Note: the PDK is modified. The flow below ran on IHP SG13G2 with a modified .lib file, in which the cells' delays, pin capacitances and power were randomly rescaled. The results are therefore not those of the original IHP SG13G2. The other PDK files (.lef, .gds, wire RC) are unchanged.

==> src/rtl/gpr_write_scheduler.sv <==
// ---------------------------------------------------------------------------
// gpr_write_scheduler
//
// Purpose:
//   Shares the single register-file write port between the ALU writeback path
//   (alu_*) and the load / multi-cycle writeback path (mem_*). Mem normally
//   wins a collision, and the losing ALU write is parked in a one-entry buffer.
//   A buffered write that loses MAX_WAIT arbitrations in a row is forced
//   through. A per-register 2-bit pending counter tells decode about
//   read-after-write hazards on both source ports.
//
// Ports:
//   clock, reset           system clock; synchronous active-low reset
//   alu_req/addr/data      ALU write request (held stable until alu_ack)
//   alu_ack                comb: ALU write taken (granted or buffered)
//   mem_req/addr/data      mem write request (held stable until mem_ack)
//   mem_ack                comb: mem write granted this cycle
//   issue_valid/addr       decode issues an instruction writing issue_addr
//   issue_stall            comb: pending counter for issue_addr is saturated
//   rs0_addr, rs1_addr     decode source registers
//   hazard0, hazard1       comb: source register has a pending write
//   write_enable_          registered RF write enable, active low
//   write_address/data     registered RF write address / data
//
// Handshake: a request is a level. It is consumed in the cycle whose comb
// ack is high, and the requester must keep req/addr/data stable until then.
// A grant in cycle N is driven onto the write port during cycle N+1.
// ---------------------------------------------------------------------------
module gpr_write_scheduler #(
    parameter int DATA_WIDTH = 32,
    parameter int ADDR_WIDTH = 5,
    parameter int REG_NUM    = 32,
    parameter int MAX_WAIT   = 3
) (
    input  logic                  clock,
    input  logic                  reset,
    input  logic                  alu_req,
    input  logic [ADDR_WIDTH-1:0] alu_addr,
    input  logic [DATA_WIDTH-1:0] alu_data,
    output logic                  alu_ack,
    input  logic                  mem_req,
    input  logic [ADDR_WIDTH-1:0] mem_addr,
    input  logic [DATA_WIDTH-1:0] mem_data,
    output logic                  mem_ack,
    input  logic                  issue_valid,
    input  logic [ADDR_WIDTH-1:0] issue_addr,
    output logic                  issue_stall,
    input  logic [ADDR_WIDTH-1:0] rs0_addr,
    input  logic [ADDR_WIDTH-1:0] rs1_addr,
    output logic                  hazard0,
    output logic                  hazard1,
    output logic                  write_enable_,
    output logic [ADDR_WIDTH-1:0] write_address,
    output logic [DATA_WIDTH-1:0] write_data
);

    localparam int WAIT_W = (MAX_WAIT < 1) ? 1 : $clog2(MAX_WAIT + 1);

    typedef enum logic {EMPTY = 1'b0, HELD = 1'b1} state_t;

    state_t                state;
    state_t                state_next;
    logic [ADDR_WIDTH-1:0] buf_addr;
    logic [DATA_WIDTH-1:0] buf_data;
    logic [WAIT_W-1:0]     wait_cnt;
    logic [WAIT_W-1:0]     wait_next;
    logic                  load_buf;
    logic                  mem_wins;

    logic                  grant_valid;
    logic [ADDR_WIDTH-1:0] grant_addr;
    logic [DATA_WIDTH-1:0] grant_data;

    logic [1:0]            pend_cnt [REG_NUM];
    logic [REG_NUM-1:0]    inc_vec;
    logic [REG_NUM-1:0]    dec_vec;
    logic                  issue_inc;
    logic                  grant_dec;

    // Mem wins whenever no ALU write is parked, or the parked one has not yet
    // exhausted its patience.
    assign mem_wins = mem_req &&
                      ((state == EMPTY) || (wait_cnt < WAIT_W'(MAX_WAIT)));

    // ---------------- state register ----------------
    always_ff @(posedge clock) begin
        if (!reset) begin
            state    <= EMPTY;
            wait_cnt <= '0;
            buf_addr <= '0;
            buf_data <= '0;
        end else begin
            state    <= state_next;
            wait_cnt <= wait_next;
            if (load_buf) begin
                buf_addr <= alu_addr;
                buf_data <= alu_data;
            end
        end
    end

    // ---------------- next-state logic ----------------
    always_comb begin
        state_next = state;
        wait_next  = wait_cnt;
        load_buf   = 1'b0;
        case (state)
            EMPTY: begin
                if (mem_req && alu_req) begin
                    state_next = HELD;
                    wait_next  = '0;
                    load_buf   = 1'b1;
                end
            end
            HELD: begin
                if (mem_wins) begin
                    wait_next = wait_cnt + WAIT_W'(1);
                end else if (alu_req) begin
                    // Buffer drains and refills in the same cycle.
                    load_buf  = 1'b1;
                    wait_next = '0;
                end else begin
                    state_next = EMPTY;
                end
            end
            default: state_next = EMPTY;
        endcase
    end

    // ---------------- output / grant logic ----------------
    // The buffer is granted before any newer ALU write, which keeps ALU
    // writes in program order.
    always_comb begin
        alu_ack     = 1'b0;
        mem_ack     = 1'b0;
        grant_valid = 1'b0;
        grant_addr  = '0;
        grant_data  = '0;
        if (mem_wins) begin
            mem_ack     = 1'b1;
            grant_valid = 1'b1;
            grant_addr  = mem_addr;
            grant_data  = mem_data;
            alu_ack     = alu_req && (state == EMPTY);
        end else if (state == HELD) begin
            grant_valid = 1'b1;
            grant_addr  = buf_addr;
            grant_data  = buf_data;
            alu_ack     = alu_req;
        end else if (alu_req) begin
            alu_ack     = 1'b1;
            grant_valid = 1'b1;
            grant_addr  = alu_addr;
            grant_data  = alu_data;
        end
    end

    // ---------------- register file write port ----------------
    // Register 0 grants are consumed but never assert the write enable.
    always_ff @(posedge clock) begin
        if (!reset) begin
            write_enable_ <= 1'b1;
            write_address <= '0;
            write_data    <= '0;
        end else begin
            write_enable_ <= !(grant_valid && (grant_addr != '0));
            if (grant_valid) begin
                write_address <= grant_addr;
                write_data    <= grant_data;
            end
        end
    end

    // ---------------- pending-write scoreboard ----------------
    // The counter is decremented in the grant cycle: the RF write-through
    // bypass supplies the value during the commit cycle, so the hazard may
    // drop one cycle before the data is architecturally in the file.
    assign grant_dec   = grant_valid && (grant_addr != '0);
    assign issue_stall = (pend_cnt[issue_addr] == 2'd3) &&
                         !(grant_dec && (grant_addr == issue_addr));
    assign issue_inc   = issue_valid && !issue_stall && (issue_addr != '0);
    assign hazard0     = (pend_cnt[rs0_addr] != 2'd0);
    assign hazard1     = (pend_cnt[rs1_addr] != 2'd0);

    always_comb begin
        inc_vec = '0;
        dec_vec = '0;
        for (int i = 0; i < REG_NUM; i++) begin
            inc_vec[i] = issue_inc && (issue_addr == ADDR_WIDTH'(i));
            dec_vec[i] = grant_dec && (grant_addr == ADDR_WIDTH'(i));
        end
    end

    // A decrement at zero is a requester protocol error; the counter simply
    // stays at zero rather than wrapping to a false hazard.
    always_ff @(posedge clock) begin
        if (!reset) begin
            for (int i = 0; i < REG_NUM; i++) begin
                pend_cnt[i] <= 2'd0;
            end
        end else begin
            for (int i = 0; i < REG_NUM; i++) begin
                if (inc_vec[i] && !dec_vec[i]) begin
                    pend_cnt[i] <= pend_cnt[i] + 2'd1;
                end else if (dec_vec[i] && !inc_vec[i] &&
                             (pend_cnt[i] != 2'd0)) begin
                    pend_cnt[i] <= pend_cnt[i] - 2'd1;
                end
            end
        end
    end

endmodule

==> config.mk <==
export PLATFORM = ihp-sg13g2
export DESIGN_NAME = gpr_write_scheduler
export DESIGN_NICKNAME = d
export VERILOG_FILES = /design/src/rtl/gpr_write_scheduler.sv
export SDC_FILE = /design/constraint.sdc
export NUM_CORES = 1
export LEC_CHECK = 0
export ABC_CLOCK_PERIOD_IN_PS = 3090
export BUFFER_PORTS_ARGS = -buffer_cell sg13g2_buf_4
export CAP_MARGIN = 15
export CORE_UTILIZATION = 54
export DETAILED_ROUTE_END_ITERATION = 10
export LIB_FILES = /design/modified/sg13g2_stdcell_typ_1p20V_25C.lib
export PLACE_DENSITY = 0.76
export SLEW_MARGIN = 20
export SYNTH_ARGS = -nofsm -noshare
export SYNTH_HDL_FRONTEND = slang
export SYNTH_SLANG_ARGS = --single-unit
==> constraint.sdc <==
create_clock -name clock -period 3.09 [get_ports clock]
set_input_delay 0.4635 -clock clock [delete_from_list [all_inputs] [get_ports clock]]
set_output_delay 0.4635 -clock clock [all_outputs]
set_load 0.01 [all_outputs]
==> ihp-sg13g2_excerpts/config.mk <==
# Some lines of ihp-sg13g2/config.mk
# The design's config.mk overrides what is set with ?=.
export DONT_USE_CELLS += \
sg13g2_lgcp_1 \
sg13g2_sighold \
sg13g2_slgcp_1 \
sg13g2_dfrbp_2
export IO_PLACER_V ?= Metal2
export IO_PLACER_H ?= Metal3
export CORE_MARGIN ?= 17.5
export PLACE_DENSITY ?= 0.65
export MIN_ROUTING_LAYER    ?= Metal2
export MAX_ROUTING_LAYER    ?= Metal5
==> ihp-sg13g2_excerpts/tech.lef <==
# Some lines of ihp-sg13g2/lef/sg13g2_tech.lef
LAYER Metal1
  TYPE ROUTING ;
  DIRECTION HORIZONTAL ;
  PITCH 0.42 ;
  WIDTH 0.16 ;
END Metal1
LAYER Metal2
  TYPE ROUTING ;
  DIRECTION VERTICAL ;
  PITCH 0.48 ;
  WIDTH 0.20 ;
END Metal2
LAYER Metal3
  TYPE ROUTING ;
  DIRECTION HORIZONTAL ;
  PITCH 0.42 ;
  WIDTH 0.20 ;
END Metal3
LAYER Metal4
  TYPE ROUTING ;
  DIRECTION VERTICAL ;
  PITCH 0.48 ;
  WIDTH 0.20 ;
END Metal4
LAYER Metal5
  TYPE ROUTING ;
  DIRECTION HORIZONTAL ;
  PITCH 0.42 ;
  WIDTH 0.20 ;
END Metal5
# Some lines of ihp-sg13g2/lef/sg13g2_stdcell.lef
SITE CoreSite
  CLASS CORE ;
  SIZE 0.48 BY 3.78 ;
END CoreSite
==> ihp-sg13g2_excerpts/setRC.tcl <==
# Some lines of ihp-sg13g2/setRC.tcl
# Resistance in kohm and capacitance in pF, per um of wire. Final timing uses extracted values instead.
set_layer_rc -layer Metal2 -resistance 2.53519E-03 -capacitance 1.69121E-04
set_layer_rc -layer Metal3 -resistance 1.54329E-03 -capacitance 1.82832E-04
set_layer_rc -layer Metal4 -resistance 6.31424E-04 -capacitance 1.66454E-04
set_layer_rc -layer Metal5 -resistance 6.84051E-04 -capacitance 8.57431E-05
set_wire_rc -signal -resistance 2.07259E-03 -capacitance 1.73072E-04
set_wire_rc -clock -resistance 2.48603E-03 -capacitance 1.44812E-04
==> ihp-sg13g2_excerpts/modified/cells.lib <==
/* modified .lib: these are not the original PDK's values */
/* An excerpt, not the whole library; the values are the modified ones that the flow read. Cells:
   for some kinds of gate, the type with the most total area after synthesis of the first run. Some
   cells of the worst setup path after layout of the first run are included. Delay tables are given
   for some arcs of that path, cut to the rows and columns near its slews and loads. Of an arc's
   conditions, only those that set its delay on the path are kept. Further tables are examples, with
   their first few index points only. Other cells, attributes and tables are omitted. */
/* /design/modified/sg13g2_stdcell_typ_1p20V_25C.lib (modified) */
library (sg13g2_stdcell_typ_1p20V_25C) {
  delay_model : table_lookup;
  capacitive_load_unit (1,pf);
  leakage_power_unit : "1pW";
  time_unit : "1ns";
  voltage_unit : "1V";
  nom_voltage : 1.2;
  power_lut_template (POWER_7x7ds1) {
    variable_1 : input_transition_time;
    variable_2 : total_output_net_capacitance;
  }
  lu_table_template (TIMING_DELAY_7x7ds1) {
    variable_1 : input_net_transition;
    variable_2 : total_output_net_capacitance;
  }
  power_lut_template (passive_POWER_7x1ds1) {
    variable_1 : input_transition_time;
  }
  cell (sg13g2_a21oi_1) {
    area : 9.072;
    cell_leakage_power : 90.4368;
    pin (Y) {
      direction : "output";
      function : "!((A1*A2)+B1)";
    }
    pin (A1) {
      direction : "input";
      capacitance : 0.00319476;
    }
    pin (A2) {
      direction : "input";
      capacitance : 0.00323246;
    }
    pin (B1) {
      direction : "input";
      capacitance : 0.00305099;
    }
  }
  cell (sg13g2_a221oi_1) {
    area : 14.5152;
    pin (Y) {
      direction : "output";
      function : "!((A1*A2)+(B1*B2)+C1)";
      timing () {
        related_pin : "B1";
        timing_sense : negative_unate;
        timing_type : combinational;
        when : "(A1 * !A2 * B2 * !C1)";
        cell_fall (TIMING_DELAY_7x7ds1) {
          index_1 ("0.0966, 0.174, 0.3294");
          index_2 ("0.001, 0.0234, 0.039");
          values ( \
            "0.0687393, 0.162752, 0.220492", \
            "0.0866058, 0.195996, 0.256724", \
            "0.111491, 0.248956, 0.319261" \
          );
        }
      }
    }
    pin (A1) {
      direction : "input";
      capacitance : 0.00314454;
    }
    pin (A2) {
      direction : "input";
      capacitance : 0.00318262;
    }
    pin (B1) {
      direction : "input";
      capacitance : 0.0031;
    }
    pin (B2) {
      direction : "input";
      capacitance : 0.00320183;
    }
    pin (C1) {
      direction : "input";
      capacitance : 0.00302725;
    }
  }
  cell (sg13g2_and2_1) {
    area : 9.072;
    cell_leakage_power : 144.491;
    pin (X) {
      direction : "output";
      function : "(A*B)";
      timing () {
        related_pin : "A";
        timing_sense : positive_unate;
        timing_type : combinational;
        cell_rise (TIMING_DELAY_7x7ds1) {
          index_1 ("0.0186, 0.0966, 0.174");
          index_2 ("0.001, 0.0234, 0.039");
          values ( \
            "0.0576788, 0.117521, 0.155543", \
            "0.0856839, 0.146373, 0.184329", \
            "0.104062, 0.16547, 0.203622" \
          );
        }
      }
    }
    pin (A) {
      direction : "input";
      capacitance : 0.0031782;
    }
    pin (B) {
      direction : "input";
      capacitance : 0.00317015;
    }
  }
  cell (sg13g2_buf_1) {
    area : 7.2576;
    cell_leakage_power : 109.214;
    pin (X) {
      direction : "output";
      function : "A";
    }
    pin (A) {
      direction : "input";
      capacitance : 0.00228602;
    }
  }
  cell (sg13g2_buf_4) {
    area : 14.5152;
    pin (X) {
      direction : "output";
      function : "A";
      timing () {
        related_pin : "A";
        timing_sense : positive_unate;
        timing_type : combinational;
        cell_fall (TIMING_DELAY_7x7ds1) {
          index_1 ("0.0186, 0.0966, 0.174, 0.3294, 0.6408");
          index_2 ("0.001, 0.0936");
          values ( \
            "0.0680646, 0.138044", \
            "0.108831, 0.17991", \
            "0.135732, 0.209085", \
            "0.174012, 0.252645", \
            "0.224593, 0.3134" \
          );
        }
      }
    }
    pin (A) {
      direction : "input";
      capacitance : 0.00373917;
    }
  }
  cell (sg13g2_dfrbpq_1) {
    area : 48.9888;
    cell_leakage_power : 638.145;
    pin (Q) {
      direction : "output";
      function : "IQ";
      timing () {
        related_pin : "CLK";
        timing_sense : non_unate;
        timing_type : rising_edge;
        cell_rise (TIMING_DELAY_7x7ds1) {
          index_1 ("0.0186, 0.0966, 0.174");
          index_2 ("0.0234, 0.039");
          values ( \
            "0.21934, 0.262223", \
            "0.257105, 0.300103", \
            "0.282398, 0.325384" \
          );
        }
      }
    }
    pin (CLK) {
      direction : "input";
      capacitance : 0.00290816;
      internal_power () {
        rise_power (passive_POWER_7x1ds1) {
          index_1 ("0.0186, 0.0966");
          values ( \
            "0.0113782, 0.0109803" \
          );
        }
      }
    }
    pin (D) {
      direction : "input";
      capacitance : 0.0014906;
    }
    pin (RESET_B) {
      direction : "input";
      capacitance : 0.00534099;
    }
    ff (IQ,IQN) {
      clear : "RESET_B'";
      clocked_on : "CLK";
      next_state : "D";
    }
  }
  cell (sg13g2_inv_1) {
    area : 5.4432;
    cell_leakage_power : 49.1425;
    pin (Y) {
      direction : "output";
      function : "!(A)";
      timing () {
        related_pin : "A";
        timing_sense : negative_unate;
        timing_type : combinational;
        cell_rise (TIMING_DELAY_7x7ds1) {
          index_1 ("0.0186, 0.0966, 0.174");
          index_2 ("0.001, 0.0234");
          values ( \
            "0.0316696, 0.130741", \
            "0.0613434, 0.196164", \
            "0.0761673, 0.247986" \
          );
        }
      }
    }
    pin (A) {
      direction : "input";
      capacitance : 0.00378503;
    }
  }
  cell (sg13g2_mux4_1) {
    area : 38.1024;
    cell_leakage_power : 399.879;
    pin (X) {
      direction : "output";
      function : "(A0*(!S0*!S1))+(A1*(S0*!S1))+(A2*(!S0*S1))+(A3*(S0*S1))";
      timing () {
        related_pin : "A0";
        timing_sense : positive_unate;
        timing_type : combinational;
        cell_rise (TIMING_DELAY_7x7ds1) {
          index_1 ("0.0186, 0.0966");
          index_2 ("0.001, 0.0234");
          values ( \
            "0.221364, 0.349652", \
            "0.274418, 0.402923" \
          );
        }
      }
      internal_power () {
        related_pin : "S1";
        rise_power (POWER_7x7ds1) {
          index_1 ("0.0186, 0.0966");
          index_2 ("0.001, 0.0234");
          values ( \
            "0.00907249, 0.00943752", \
            "0.00943044, 0.00987257" \
          );
        }
      }
    }
    pin (A0) {
      direction : "input";
      capacitance : 0.00264328;
    }
    pin (A1) {
      direction : "input";
      capacitance : 0.00262175;
    }
    pin (A2) {
      direction : "input";
      capacitance : 0.002642;
    }
    pin (A3) {
      direction : "input";
      capacitance : 0.00270067;
    }
    pin (S0) {
      direction : "input";
      capacitance : 0.00783634;
    }
    pin (S1) {
      direction : "input";
      capacitance : 0.00476715;
    }
  }
  cell (sg13g2_nand2_1) {
    area : 7.2576;
    cell_leakage_power : 77.1833;
    pin (Y) {
      direction : "output";
      function : "!(A*B)";
    }
    pin (A) {
      direction : "input";
      capacitance : 0.00360741;
    }
    pin (B) {
      direction : "input";
      capacitance : 0.00372265;
    }
  }
  cell (sg13g2_nand4_1) {
    area : 10.8864;
    pin (Y) {
      direction : "output";
      function : "!(A*B*C*D)";
      timing () {
        related_pin : "C";
        timing_sense : negative_unate;
        timing_type : combinational;
        cell_fall (TIMING_DELAY_7x7ds1) {
          index_1 ("0.0186, 0.0966");
          index_2 ("0.001, 0.0234, 0.039");
          values ( \
            "0.0744383, 0.241687, 0.356844", \
            "0.0985496, 0.269876, 0.385424" \
          );
        }
      }
    }
    pin (A) {
      direction : "input";
      capacitance : 0.00358879;
    }
    pin (B) {
      direction : "input";
      capacitance : 0.00376292;
    }
    pin (C) {
      direction : "input";
      capacitance : 0.00378634;
    }
    pin (D) {
      direction : "input";
      capacitance : 0.00374917;
    }
  }
  cell (sg13g2_nor2_1) {
    area : 7.2576;
    cell_leakage_power : 80.4358;
    pin (Y) {
      direction : "output";
      function : "!(A+B)";
      internal_power () {
        related_pin : "B";
        rise_power (POWER_7x7ds1) {
          index_1 ("0.0186, 0.0966");
          index_2 ("0.001, 0.0234");
          values ( \
            "0.00392906, 0.00466396", \
            "0.00378234, 0.00421842" \
          );
        }
      }
    }
    pin (A) {
      direction : "input";
      capacitance : 0.00264539;
    }
    pin (B) {
      direction : "input";
      capacitance : 0.00253958;
    }
  }
  cell (sg13g2_nor3_2) {
    area : 16.3296;
    pin (Y) {
      direction : "output";
      function : "!(A+B+C)";
      timing () {
        related_pin : "B";
        timing_sense : negative_unate;
        timing_type : combinational;
        cell_rise (TIMING_DELAY_7x7ds1) {
          index_1 ("0.174, 0.3294, 0.6408");
          index_2 ("0.001, 0.0468, 0.078");
          values ( \
            "0.1173, 0.366883, 0.522885", \
            "0.137653, 0.423384, 0.583203", \
            "0.163243, 0.518756, 0.694882" \
          );
        }
      }
    }
    pin (A) {
      direction : "input";
      capacitance : 0.00501093;
    }
    pin (B) {
      direction : "input";
      capacitance : 0.00500407;
    }
    pin (C) {
      direction : "input";
      capacitance : 0.00484751;
    }
  }
  cell (sg13g2_o21ai_1) {
    area : 9.072;
    cell_leakage_power : 93.7136;
    pin (Y) {
      direction : "output";
      function : "!((A1+A2)*B1)";
      timing () {
        related_pin : "A2";
        timing_sense : negative_unate;
        timing_type : combinational;
        cell_fall (TIMING_DELAY_7x7ds1) {
          index_1 ("0.174, 0.3294");
          index_2 ("0.0234, 0.039");
          values ( \
            "0.296478, 0.398625", \
            "0.366314, 0.480759" \
          );
        }
      }
    }
    pin (A1) {
      direction : "input";
      capacitance : 0.00357384;
    }
    pin (A2) {
      direction : "input";
      capacitance : 0.00354104;
    }
    pin (B1) {
      direction : "input";
      capacitance : 0.00340221;
    }
  }
  cell (sg13g2_or2_1) {
    area : 9.072;
    cell_leakage_power : 82.7244;
    pin (X) {
      direction : "output";
      function : "(A+B)";
    }
    pin (A) {
      direction : "input";
      capacitance : 0.00320937;
    }
    pin (B) {
      direction : "input";
      capacitance : 0.00298626;
    }
  }
  cell (sg13g2_or3_1) {
    area : 12.7008;
    pin (X) {
      direction : "output";
      function : "(A+B+C)";
      timing () {
        related_pin : "B";
        timing_sense : positive_unate;
        timing_type : combinational;
        cell_rise (TIMING_DELAY_7x7ds1) {
          index_1 ("0.174, 0.3294");
          index_2 ("0.001, 0.0234, 0.039");
          values ( \
            "0.174606, 0.269296, 0.329323", \
            "0.226123, 0.324034, 0.38437" \
          );
        }
      }
    }
    pin (A) {
      direction : "input";
      capacitance : 0.0033725;
    }
    pin (B) {
      direction : "input";
      capacitance : 0.00328592;
    }
    pin (C) {
      direction : "input";
      capacitance : 0.003124;
    }
  }
  cell (sg13g2_tiehi) {
    area : 7.2576;
    cell_leakage_power : 51.6788;
    pin (L_HI) {
      direction : "output";
      function : "1";
    }
  }
  cell (sg13g2_xnor2_1) {
    area : 14.5152;
    cell_leakage_power : 200.61;
    pin (Y) {
      direction : "output";
      function : "!(A^B)";
      timing () {
        related_pin : "B";
        timing_sense : positive_unate;
        timing_type : combinational;
        when : "A";
        cell_rise (TIMING_DELAY_7x7ds1) {
          index_1 ("0.0966, 0.174");
          index_2 ("0.001, 0.0234");
          values ( \
            "0.161533, 0.271546", \
            "0.195903, 0.307355" \
          );
        }
      }
    }
    pin (A) {
      direction : "input";
      capacitance : 0.00680237;
    }
    pin (B) {
      direction : "input";
      capacitance : 0.00615686;
    }
  }
}
# results with the modified .lib
[The excerpt's cells in the synthesized netlist of the first run]
Cells by type
  dfrbpq_1: count 140, total area 6858.4 sq um
  nor2_1: count 177, total area 1284.6 sq um
  mux4_1: count 24, total area 914.5 sq um
  o21ai_1: count 91, total area 825.6 sq um
  a21oi_1: count 86, total area 780.2 sq um
  a221oi_1: count 48, total area 696.7 sq um
  nand2_1: count 92, total area 667.7 sq um
  buf_1: count 89, total area 645.9 sq um
  and2_1: count 37, total area 335.7 sq um
  or2_1: count 33, total area 299.4 sq um
  inv_1: count 35, total area 190.5 sq um
  or3_1: count 14, total area 177.8 sq um
  nand4_1: count 10, total area 108.9 sq um
  nor3_2: count 6, total area 98.0 sq um
  xnor2_1: count 6, total area 87.1 sq um
  buf_4: count 5, total area 72.6 sq um
  tiehi: count 1, total area 7.3 sq um
  types not in the excerpt (19): count 334, total area 3687.0 sq um
  total: count 1228, total area 17737.7 sq um

[Cell delays on the worst setup path of the routed design of the first run]
Extracted parasitics: loads include the wires, and delays are computed at the effective capacitance, not at the whole load.
Start of the path
  kind: flip-flop to flip-flop
  launch clock arrival: 0.4024 ns
Arcs
  dfrbpq_1: pins CLK to Q, edges rise to rise, input wire delay 0.0000 ns, input slew 0.0244 ns, fanout 6, load 0.0334 pF, arc delay 0.2493 ns
  nand3_1: pins B to Y, edges rise to fall, input wire delay 0.0004 ns, input slew 0.1394 ns, fanout 6, load 0.0269 pF, arc delay 0.2457 ns
  a221oi_1: pins A2 to Y, edges fall to rise, input wire delay 0.0002 ns, input slew 0.2262 ns, fanout 4, load 0.0199 pF, arc delay 0.3161 ns
  or3_1: pins B to X, edges rise to rise, input wire delay 0.0003 ns, input slew 0.2755 ns, fanout 1, load 0.0048 pF, arc delay 0.2248 ns
  nand4_1: pins C to Y, edges rise to fall, input wire delay 0.0000 ns, input slew 0.0528 ns, fanout 4, load 0.0224 pF, arc delay 0.2462 ns
  nor3_2: pins B to Y, edges fall to rise, input wire delay 0.0003 ns, input slew 0.2601 ns, fanout 3, load 0.0204 pF, arc delay 0.2428 ns
  o21ai_1: pins A2 to Y, edges rise to fall, input wire delay 0.0005 ns, input slew 0.2020 ns, fanout 5, load 0.0308 pF, arc delay 0.3584 ns
  buf_4: pins A to X, edges fall to fall, input wire delay 0.0001 ns, input slew 0.3064 ns, fanout 6, load 0.0438 pF, arc delay 0.2040 ns
  buf_4: pins A to X, edges fall to fall, input wire delay 0.0005 ns, input slew 0.0611 ns, fanout 8, load 0.0358 pF, arc delay 0.1166 ns
  nor2_2: pins A to Y, edges fall to rise, input wire delay 0.0002 ns, input slew 0.0453 ns, fanout 5, load 0.0257 pF, arc delay 0.1394 ns
  xnor2_1: pins B to Y, edges rise to rise, input wire delay 0.0002 ns, input slew 0.1641 ns, fanout 1, load 0.0057 pF, arc delay 0.2147 ns
  a221oi_1: pins B1 to Y, edges rise to fall, input wire delay 0.0001 ns, input slew 0.1556 ns, fanout 1, load 0.0032 pF, arc delay 0.0928 ns
End of the path
  data arrival time: 3.0563 ns
  required time: 3.3646 ns
  setup slack: 0.3083 ns

# results with the modified .lib
==> metrics.txt, run 1 <==
CP Capture Type flip-flop; r2r endpoint pend_cnt[25][0]$_SDFFCE_PN0P_; number of global-route vias before repair 9590; # DRC 0; DR iter-0 viols 636; DP HPWL 32500 microns; Final Hold Fails 0; RR Startpoint wait_cnt[1]$_SDFFE_PN0P_; DR vias 9679; max-fanout violation count 1; worst slew pin tran 0.773 ns; worst stage delay on the critical path 0.36 ns; final period demand of the worst path 2.78 ns; final wirelength 41100 microns; Yosys top cell by area dfrbpq_1; Ports 137; CP max-delay cell o21ai_1; DRT Pass-1 Iters 4; share of cells above drive strength 1 0.138; RD Place Congestion 0.564; RSZ-0062 raised after global routing no; root buf cell buf_8; Setup Viol. Count Final 0; setup repair bufs after CTS 0; n_diodes 0; leakage 0.710 uW; DR WL/cell 26.2 microns; CTS clk-pin slew, worst paths 0.03 ns; Worst Setup SP wait_cnt[1]$_SDFFE_PN0P_; tap cells 0; initial antenna violation count 0; GR Layer Usage Metal2 0.274; gr ovfl total 0; maximum vdd drop 0.00263 V; Setup crit end pend_cnt[25][0]$_SDFFCE_PN0P_; cell count after synthesis 1228; Post-Layout Cell Count 1570; Worst setup SP type flip-flop; failing checks max-fanout violations; largest net degree at the start of global routing 17; Worst slew margin 0.692; top cell type's share of synthesized area 0.387; R2R depth 11; Cell Count Post-Placement 1509; Yosys cell types 36; clk_skew 0.0111 ns; Metal4 Use GR 0.00644; Filler Cell Count 1578; DR WL Metal3 18600 microns; wl on Metal2 19800 microns; Via density 6.16; crit path DAT 3.06 ns; R2R Setup Slk 0.31 ns; grt peak-use layer Metal2; first-pass GRT wire length 63700 microns; ys flop type dfrbpq_1; worst-path fanout max 8; Clk Latency, worst-skew pair 0.41 ns; Tcrit/Tclk final 0.900; crit-path cells nand3_1 -> a221oi_1 -> or3_1 -> nand4_1 -> nor3_2 -> o21ai_1 -> buf_4 -> buf_4 -> nor2_2 -> xnor2_1 -> a221oi_1; Rows 47; synth warn 1; Mean Syn Cell Area 14.4 sq um; TritonCTS clock tree built; Setup CP Type flip-flop to flip-flop; core area 32100 sq um; Post-Syn Area 17700 sq um; FMAX 359 MHz; post-CTS sizing 0; Post-Route Setup TNS 0 ns; synthesis-to-layout area growth 25.5%; htree depth 5; Worst Hold Class input pin to flip-flop; status finished, violations left; commonest non-fill, non-tap cell in the layout nor2_1; Yosys reg bits 140; Metal3 usage 0.188; Tot GR Track Use 0.115; clk sinks 140; top cells by area, synth dfrbpq_1 (39%), nor2_1 (7.2%), mux4_1 (5.2%), o21ai_1 (4.7%), a21oi_1 (4.4%); Die Width 216 microns; ANT nets after route 0; number of port buffers 136; most frequent cells in the layout nor2_1 (177), dfrbpq_1 (140), tiehi (140), buf_4 (140), buf_1 (108); fin nets 1654; max_cap viols 0; Metal4 WL 2480 microns; sequential area share after synthesis 0.387; die height 216 microns; Clock Tree Buf Depth 3; Critical Path RT 3.36 ns; CTS buffer count 49; DIE AREA 46800 sq um; Post-CTS Hold Buffers 0; pwr dens 273 nW/um^2; Slew Limit Fails 0; starting density of the core 0.552; Hold WS 0.224 ns
==> power breakdown <==
group	internal (uW)	total, uW	switching, uW
logic	343	622	280
registers	2610	2640	32.3
clock network	2120	2810	685
total	5080	6070	997
==> how the worst min path moves through the flow <==
stage / startpoint / to / slack (ns) / cells past startpoint
after CTS: alu_data[24] / buf_data[24]$_SDFFE_PN0P_ / 0.20 / 3
after detailed placement: buf_data[3]$_SDFFE_PN0P_ / buf_data[3]$_SDFFE_PN0P_ / 0.29 / 2
after global placement: write_address[4]$_SDFFE_PN0P_ / write_address[4]$_SDFFE_PN0P_ / 0.28 / 2
after global routing: alu_data[24] / buf_data[24]$_SDFFE_PN0P_ / 0.20 / 3
final: alu_data[24] / buf_data[24]$_SDFFE_PN0P_ / 0.22 / 3
after floorplan: buf_addr[4]$_SDFFE_PN0P_ / buf_addr[4]$_SDFFE_PN0P_ / 0.28 / 2
==> layer usage <==
layer,up-vias,part of all wire
Metal1,4951,-
Metal2,4343,0.48
Metal3,373,0.45
Metal4,12,0.060
Metal5,-,0.0037
==> critical path: cells and delay by family, from the launching register on <==
family / cells / cell delay (ns)
AND/OR/NAND/NOR: 5 / 1.10
XOR/XNOR: 1 / 0.21
buffers and inverters: 2 / 0.32
flip-flops: 1 / 0.25
AO/OA/AOI/OAI: 3 / 0.77
==> Yosys cell counts, drive strengths merged (12+ instances only) <==
cell / n
o21ai: 91
mux4: 24
mux2: 25
and2: 37
a21o: 12
or3: 14
or2: 33
nand2b: 70
a221oi: 48
a21oi: 86
nand2: 92
nor2: 182
nand3b: 19
nand3: 28
nor3: 44
nor2b: 59
a22oi: 45
dfrbpq: 140
buf: 107
inv: 35
==> sequential cells by signal (all words and copies together) (netlist names) <==
signal,count
write_data,32
buf_addr,5
buf_data,32
state,1
write_enable_,1
write_address,5
wait_cnt,2
pend_cnt,62
==> per-stage QoR <==
| step | util | power (uW) | worst slack [ns] | cell area (sq um) |
|---|---|---|---|---|
| after floorplan | - | 3040 | 0.637 | 18700 |
| after global placement | 0.642 | 3270 | 0.278 | 20600 |
| after detailed placement | 0.642 | 3280 | 0.186 | 20600 |
| after CTS | 0.692 | 6090 | 0.315 | 22300 |
| after global routing | 0.692 | 6230 | 0.0967 | 22300 |
| final | 0.692 | 6070 | 0.308 | 22300 |
==> area by class of cell <==
| type | count | area [sq um] | area share |
|---|---|---|---|
| flip-flops and latches | 140 | 6860 | 0.308 |
| repair buffers | 249 | 2840 | 0.128 |
| clock buffers | 61 | 1610 | 0.0725 |
| tie cells | 140 | 1020 | 0.0457 |
| inverters | 35 | 191 | 0.00856 |
| multi-input cells | 945 | 9740 | 0.438 |
==> cells by family after synthesis <==
| family | synth area share |
|---|---|
| AND/OR/NAND/NOR | 0.298 |
| multiplexers | 0.0771 |
| flip-flops | 0.387 |
| other | 0.000409 |
| XOR/XNOR | 0.00736 |
| buffers and inverters | 0.0640 |
| AO/OA/AOI/OAI | 0.166 |
Power figures use the tool's default switching activity.
==> inputs of run 2 (changes only) <==
--- a/config.mk
+++ b/config.mk
@@ -8,10 +8,12 @@
 export ABC_CLOCK_PERIOD_IN_PS = 3090
 export BUFFER_PORTS_ARGS = -buffer_cell sg13g2_buf_4
 export CAP_MARGIN = 15
+export CORE_MARGIN = 20
 export CORE_UTILIZATION = 54
 export DETAILED_ROUTE_END_ITERATION = 10
 export LIB_FILES = /design/modified/sg13g2_stdcell_typ_1p20V_25C.lib
 export PLACE_DENSITY = 0.76
+export SKIP_CTS_REPAIR_TIMING = 1
 export SLEW_MARGIN = 20
 export SYNTH_ARGS = -nofsm -noshare
 export SYNTH_HDL_FRONTEND = slang
# results with the modified .lib
==> metrics.txt, run 2 (synthesis results as in run 1) <==
Metal4 WL 2270 microns (-8.5%); Setup CP Type flip-flop to output pin; setup ws final 0.293 ns (-0.0153 ns); final wirelength 40800 microns (-0.76%); max_cap viols 0 (unchanged); Tot GR Track Use 0.111 (-0.00336); uppermost layer routed Metal5; DR vias 9522 (-1.6%); FMAX 358 MHz (-0.55%); Ports 137 (unchanged); crit-path cells buf_1 -> and3_1 -> nor2_2 -> buf_2 -> a21oi_1 -> buf_1 -> mux2_1 -> a21oi_1 -> buf_4; Slew Limit Fails 0 (unchanged); wl on Metal2 19800 microns (about the same); Die Width 221 microns (+2.3%); ANT nets after route 0 (unchanged); Rows 47 (unchanged); DP HPWL 32400 microns (-0.46%); worst-path fanout max 8 (unchanged); tap cells 0 (unchanged); most frequent cells in the layout nor2_1 (177), dfrbpq_1 (140), tiehi (140), buf_4 (136), buf_1 (97); failing checks max-fanout violations; Worst slew margin 0.820 (+0.128); commonest non-fill, non-tap cell in the layout nor2_1; die height 221 microns (+2.3%); n_diodes 0 (unchanged); number of global-route vias before repair 9595 (+0.052%); leakage 0.714 uW (+0.64%); DR WL/cell 26.2 microns (+0.13%); DIE AREA 48900 sq um (+4.7%); DRT Pass-1 Iters 5 (+1); final period demand of the worst path 2.80 ns (+0.0153 ns); largest registers pend_cnt: 62 flops, buf_data: 32 flops, write_data: 32 flops; # DRC 0 (unchanged); Final Cell Area 22100 sq um (-0.64%); htree depth 5 (unchanged); Worst Hold Class input pin to flip-flop; Final Hold Fails 0 (unchanged); Setup Viol. Count Final 0 (unchanged); Clk Latency, worst-skew pair 0.42 ns (about the same); core area 32100 sq um (unchanged); RSZ-0062 raised after global routing no; RD Place Congestion 0.580 (+2.8%); number of port buffers 136 (unchanged); Tcrit/Tclk final 0.905 (+0.00496); Worst setup SP type flip-flop; worst slack at placement 0.132 ns (-0.0536 ns); gr ovfl total 0 (unchanged); TritonCTS clock tree built; crit path DAT 2.33 ns (-0.73 ns); root buf cell buf_8; CP max-delay cell mux2_1; max reg flops 62 (unchanged); CTS clk-pin slew, worst paths 0.03 ns (about the same); CTS buffer count 49 (unchanged); share of cells above drive strength 1 0.138 (-0.000684); CP Capture Type output pin; largest net degree at the start of global routing 17 (unchanged); pwr dens 275 nW/um^2 (+0.78%); Hold WS 0.225 ns (+0.000477 ns); initial antenna violation count 0 (unchanged); max-fanout violation count 1 (unchanged); Post-Route Setup TNS 0 ns (unchanged); Via density 6.12 (-0.74%); DR WL Metal3 18700 microns (about the same); Filler Cell Count 1581 (+0.19%); maximum vdd drop 0.00496 V (+88%); first-pass GRT wire length 63400 microns (-0.49%); DR iter-0 viols 653 (+2.7%); clk_skew 0.0150 ns (+0.00383 ns); Clock Tree Buf Depth 3 (unchanged); worst stage delay on the critical path 0.26 ns (-0.10 ns); fin nets 1640 (-0.85%); worst slew pin tran 0.452 ns (-0.321 ns); Critical Path RT 2.63 ns (-0.73 ns); status finished, violations left; overall power 6080 uW (+0.13%); starting density of the core 0.552 (unchanged); synthesis-to-layout area growth 24.6%; placed cell areas 20500 sq um (-0.69%); Largest Register pend_cnt; clk sinks 140 (unchanged)
## run 2: worst max-delay path: cells and delay by family (launching register included)
kind,cells,cell delay [ns]
AO/OA/AOI/OAI,2,0.44
flip-flops,1,0.21
AND/OR/NAND/NOR,2,0.30
buffers and inverters,4,0.72
multiplexers,1,0.26
## run 2: worst paths after layout
| path | from | end | slack, ns | cells after the start |
|---|---|---|---|---|
| max | state$_SDFF_PN0_ | issue_stall | 0.29 | 9 |
| min | alu_data[23] | buf_data[23]$_SDFFE_PN0P_ | 0.22 | 3 |
| max reg2reg | wait_cnt[1]$_SDFFE_PN0P_ | pend_cnt[25][1]$_SDFFCE_PN0P_ | 0.39 | 11 |
| min reg2reg | buf_data[11]$_SDFFE_PN0P_ | buf_data[11]$_SDFFE_PN0P_ | 0.30 | 2 |
## run 2: where the power goes
| group | switching (uW) | internal, uW |
|---|---|---|
| clock network | 704 | 2130 |
| registers | 31.9 | 2610 |
| logic | 276 | 335 |
## run 2: metrics by stage
| stage | cells | utilization |
|---|---|---|
| after floorplan | 1367 | - |
| after global placement | 1495 | 0.638 |
| after detailed placement | 1495 | 0.638 |
| after CTS | 1556 | 0.688 |
| after global routing | 1556 | 0.688 |
| final | 1556 | 0.688 |
## run 2: layout make-up
| type | count | area, sq um | area share |
|---|---|---|---|
| multi-input combinational | 945 | 9740 | 0.440 |
| clock buffer | 61 | 1610 | 0.0729 |
| tie | 140 | 1020 | 0.0460 |
| timing repair buffer | 235 | 2700 | 0.122 |
| sequential | 140 | 6860 | 0.310 |
| inverter | 35 | 191 | 0.00862 |
## run 2: layer usage
metal | GRT usage | up-vias
Metal1 | - | 4925
Metal2 | 0.271 | 4252
Metal3 | 0.181 | 341
Metal4 | 0.00263 | 4
Metal5 | 0 | -
==> inputs of run 3 (changes only) <==
--- a/config.mk
+++ b/config.mk
@@ -8,6 +8,7 @@
 export ABC_CLOCK_PERIOD_IN_PS = 3090
 export BUFFER_PORTS_ARGS = -buffer_cell sg13g2_buf_4
 export CAP_MARGIN = 15
+export CORE_ASPECT_RATIO = 1.2
 export CORE_MARGIN = 20
 export CORE_UTILIZATION = 54
 export DETAILED_ROUTE_END_ITERATION = 10
# results with the modified .lib
==> metrics.txt, run 3 (synthesis results as in run 1) <==
Clock Tree Buf Depth 3 (unchanged); Top cell by count, worst path buf_1; placed cell areas 20600 sq um (+0.48%); most frequent cells in the layout nor2_1 (177), dfrbpq_1 (140), tiehi (140), buf_4 (136), buf_1 (108); Hold WS 0.222 ns (-0.00305 ns); Worst Hold Class input pin to flip-flop; clk_skew 0.0123 ns (-0.00269 ns); crit-path cells buf_1 -> buf_1 -> buf_1 -> o21ai_1 -> o21ai_1 -> nand2_1 -> mux2_1 -> a21oi_2 -> buf_4; Buf+Inv Stages, Crit Path 4 (unchanged); Worst setup SP type flip-flop; first-pass GRT wire length 64400 microns (+1.6%); Setup crit end issue_stall; largest registers pend_cnt: 62 flops, buf_data: 32 flops, write_data: 32 flops; share of cells above drive strength 1 0.138 (+0.000773); DR iter-0 viols 645 (-1.2%); synthesis-to-layout area growth 25.2%; initial antenna violation count 0 (unchanged); ANT nets after route 0 (unchanged); Worst Setup SP state$_SDFF_PN0_; final period demand of the worst path 2.79 ns (-0.00893 ns); final wirelength 41600 microns (+2.0%); failing checks max-fanout violations; CTS clk-pin slew, worst paths 0.03 ns (about the same); Critical Path RT 2.63 ns (about the same); worst stage delay on the critical path 0.27 ns (about the same); max reg flops 62 (unchanged); R2R depth 11 (unchanged); crit path DAT 2.32 ns (about the same); FF/Latch Area 6860 sq um (unchanged); critical path depth in cells 9 (unchanged); setup ws final 0.302 ns (+0.00893 ns); worst slew pin tran 0.452 ns (-0.000488 ns); Tot GR Track Use 0.113 (+0.00201); htree depth 5 (unchanged); largest net degree at the start of global routing 17 (unchanged); core area 31800 sq um (-0.99%); Metal4 WL 2790 microns (+23%); Ports 137 (unchanged); clk sinks 140 (unchanged); status finished, violations left; worst slack at placement 0.279 ns (+0.147 ns); DR WL Metal3 17800 microns (-4.6%); CTS buffer count 49 (unchanged); DIE AREA 49000 sq um (+0.12%); CP Capture Type output pin; Slew Limit Fails 0 (unchanged); Setup CP Type flip-flop to output pin; number of port buffers 136 (unchanged); FMAX 359 MHz (+0.32%); CP max-delay cell o21ai_1; HP Start alu_data[10]; r2r endpoint pend_cnt[20][0]$_SDFFCE_PN0P_; R2R Setup Slk 0.33 ns (-0.06 ns); overall power 6070 uW (-0.16%); Worst slew margin 0.820 (about the same); worst-path fanout max 7 (-1); maximum vdd drop 0.00626 V (+26%); Clk Latency, worst-skew pair 0.42 ns (about the same); Tcrit/Tclk final 0.902 (-0.00289); die height 239 microns (+7.8%); leakage 0.678 uW (-5.1%); RD Place Congestion 0.578 (-0.24%); DR vias 9708 (+2.0%); Rows 51 (+8.5%); Filler Cell Count 1615 (+2.2%); Setup Viol. Count Final 0 (unchanged); n_diodes 0 (unchanged); DRT Pass-1 Iters 4 (-1); max-fanout violation count 1 (unchanged); CP top delay family buffers and inverters; starting density of the core 0.557 (+0.00550); Final Cell Area 22200 sq um (+0.47%); number of global-route vias before repair 9616 (+0.22%); fin nets 1653 (+0.79%); pwr dens 273 nW/um^2 (-0.62%); RR Startpoint state$_SDFF_PN0_; area occupied by multi-input gates 9740 sq um (about the same); DP HPWL 33400 microns (+3.1%); DR WL/cell 26.5 microns (+1.2%); root buf cell buf_8; gr ovfl total 0 (unchanged); commonest non-fill, non-tap cell in the layout nor2_1; Final Hold Fails 0 (unchanged); Largest Register pend_cnt; tap cells 0 (unchanged); Post-Route Setup TNS 0 ns (unchanged); wl on Metal2 21000 microns (+5.9%); TritonCTS clock tree built; Die Width 205 microns (-7.1%); # DRC 0 (unchanged); max_cap viols 0 (unchanged); RSZ-0062 raised after global routing no; Via density 6.19 (+1.1%)
[run 3: cell types whose count changed in the layout (fill, tap and decap cells not counted)]
cell	previous run	this run
a21oi_1	86	85
a21oi_2	0	1
buf_1	97	108
buf_2	14	16
[run 3: tightest hold or removal path, stage by stage]
cell	delay, ns
buf_4	0.06
nand2_1	0.03
a21oi_1	0.04
[run 3: worst min path at each step]
| stage | to | slack, ns | depth (start not counted) |
|---|---|---|---|
| after floorplan | buf_addr[4]$_SDFFE_PN0P_ | 0.28 | 2 |
| after global placement | buf_data[9]$_SDFFE_PN0P_ | 0.29 | 2 |
| after detailed placement | buf_data[9]$_SDFFE_PN0P_ | 0.29 | 2 |
| after CTS | buf_data[27]$_SDFFE_PN0P_ | 0.20 | 3 |
| after global routing | buf_data[10]$_SDFFE_PN0P_ | 0.19 | 3 |
| final | buf_data[10]$_SDFFE_PN0P_ | 0.22 | 3 |
[run 3: final cells by class]
type                    count  share of cell area
flip-flops and latches    140               0.309
multi-input cells         945               0.439
repair buffers            248               0.126
inverters                  35             0.00858
tie cells                 140              0.0457
clock buffers              61              0.0726
[run 3: report_power, final]
part	internal, uW	switching [uW]
Sequential	2610	31.1
Combinational	339	279
Clock	2130	688
Total	5070	998
[run 3: stage by stage]
| stage | util | std cells |
|---|---|---|
| 6_report | 0.698 | 1569 |
| 2_1_floorplan | - | 1367 |
| 5_1_grt | 0.698 | 1569 |
| 3_5_place_dp | 0.647 | 1508 |
| 3_3_place_gp | 0.647 | 1508 |
| 4_1_cts | 0.698 | 1569 |
[run 3: routing by layer]
layer	up-vias	global-route usage	share of wire
Metal1	4947	-	-
Metal2	4369	0.289	0.50
Metal3	389	0.172	0.43
Metal4	3	0.00521	0.067
Metal5	-	0	0.00038
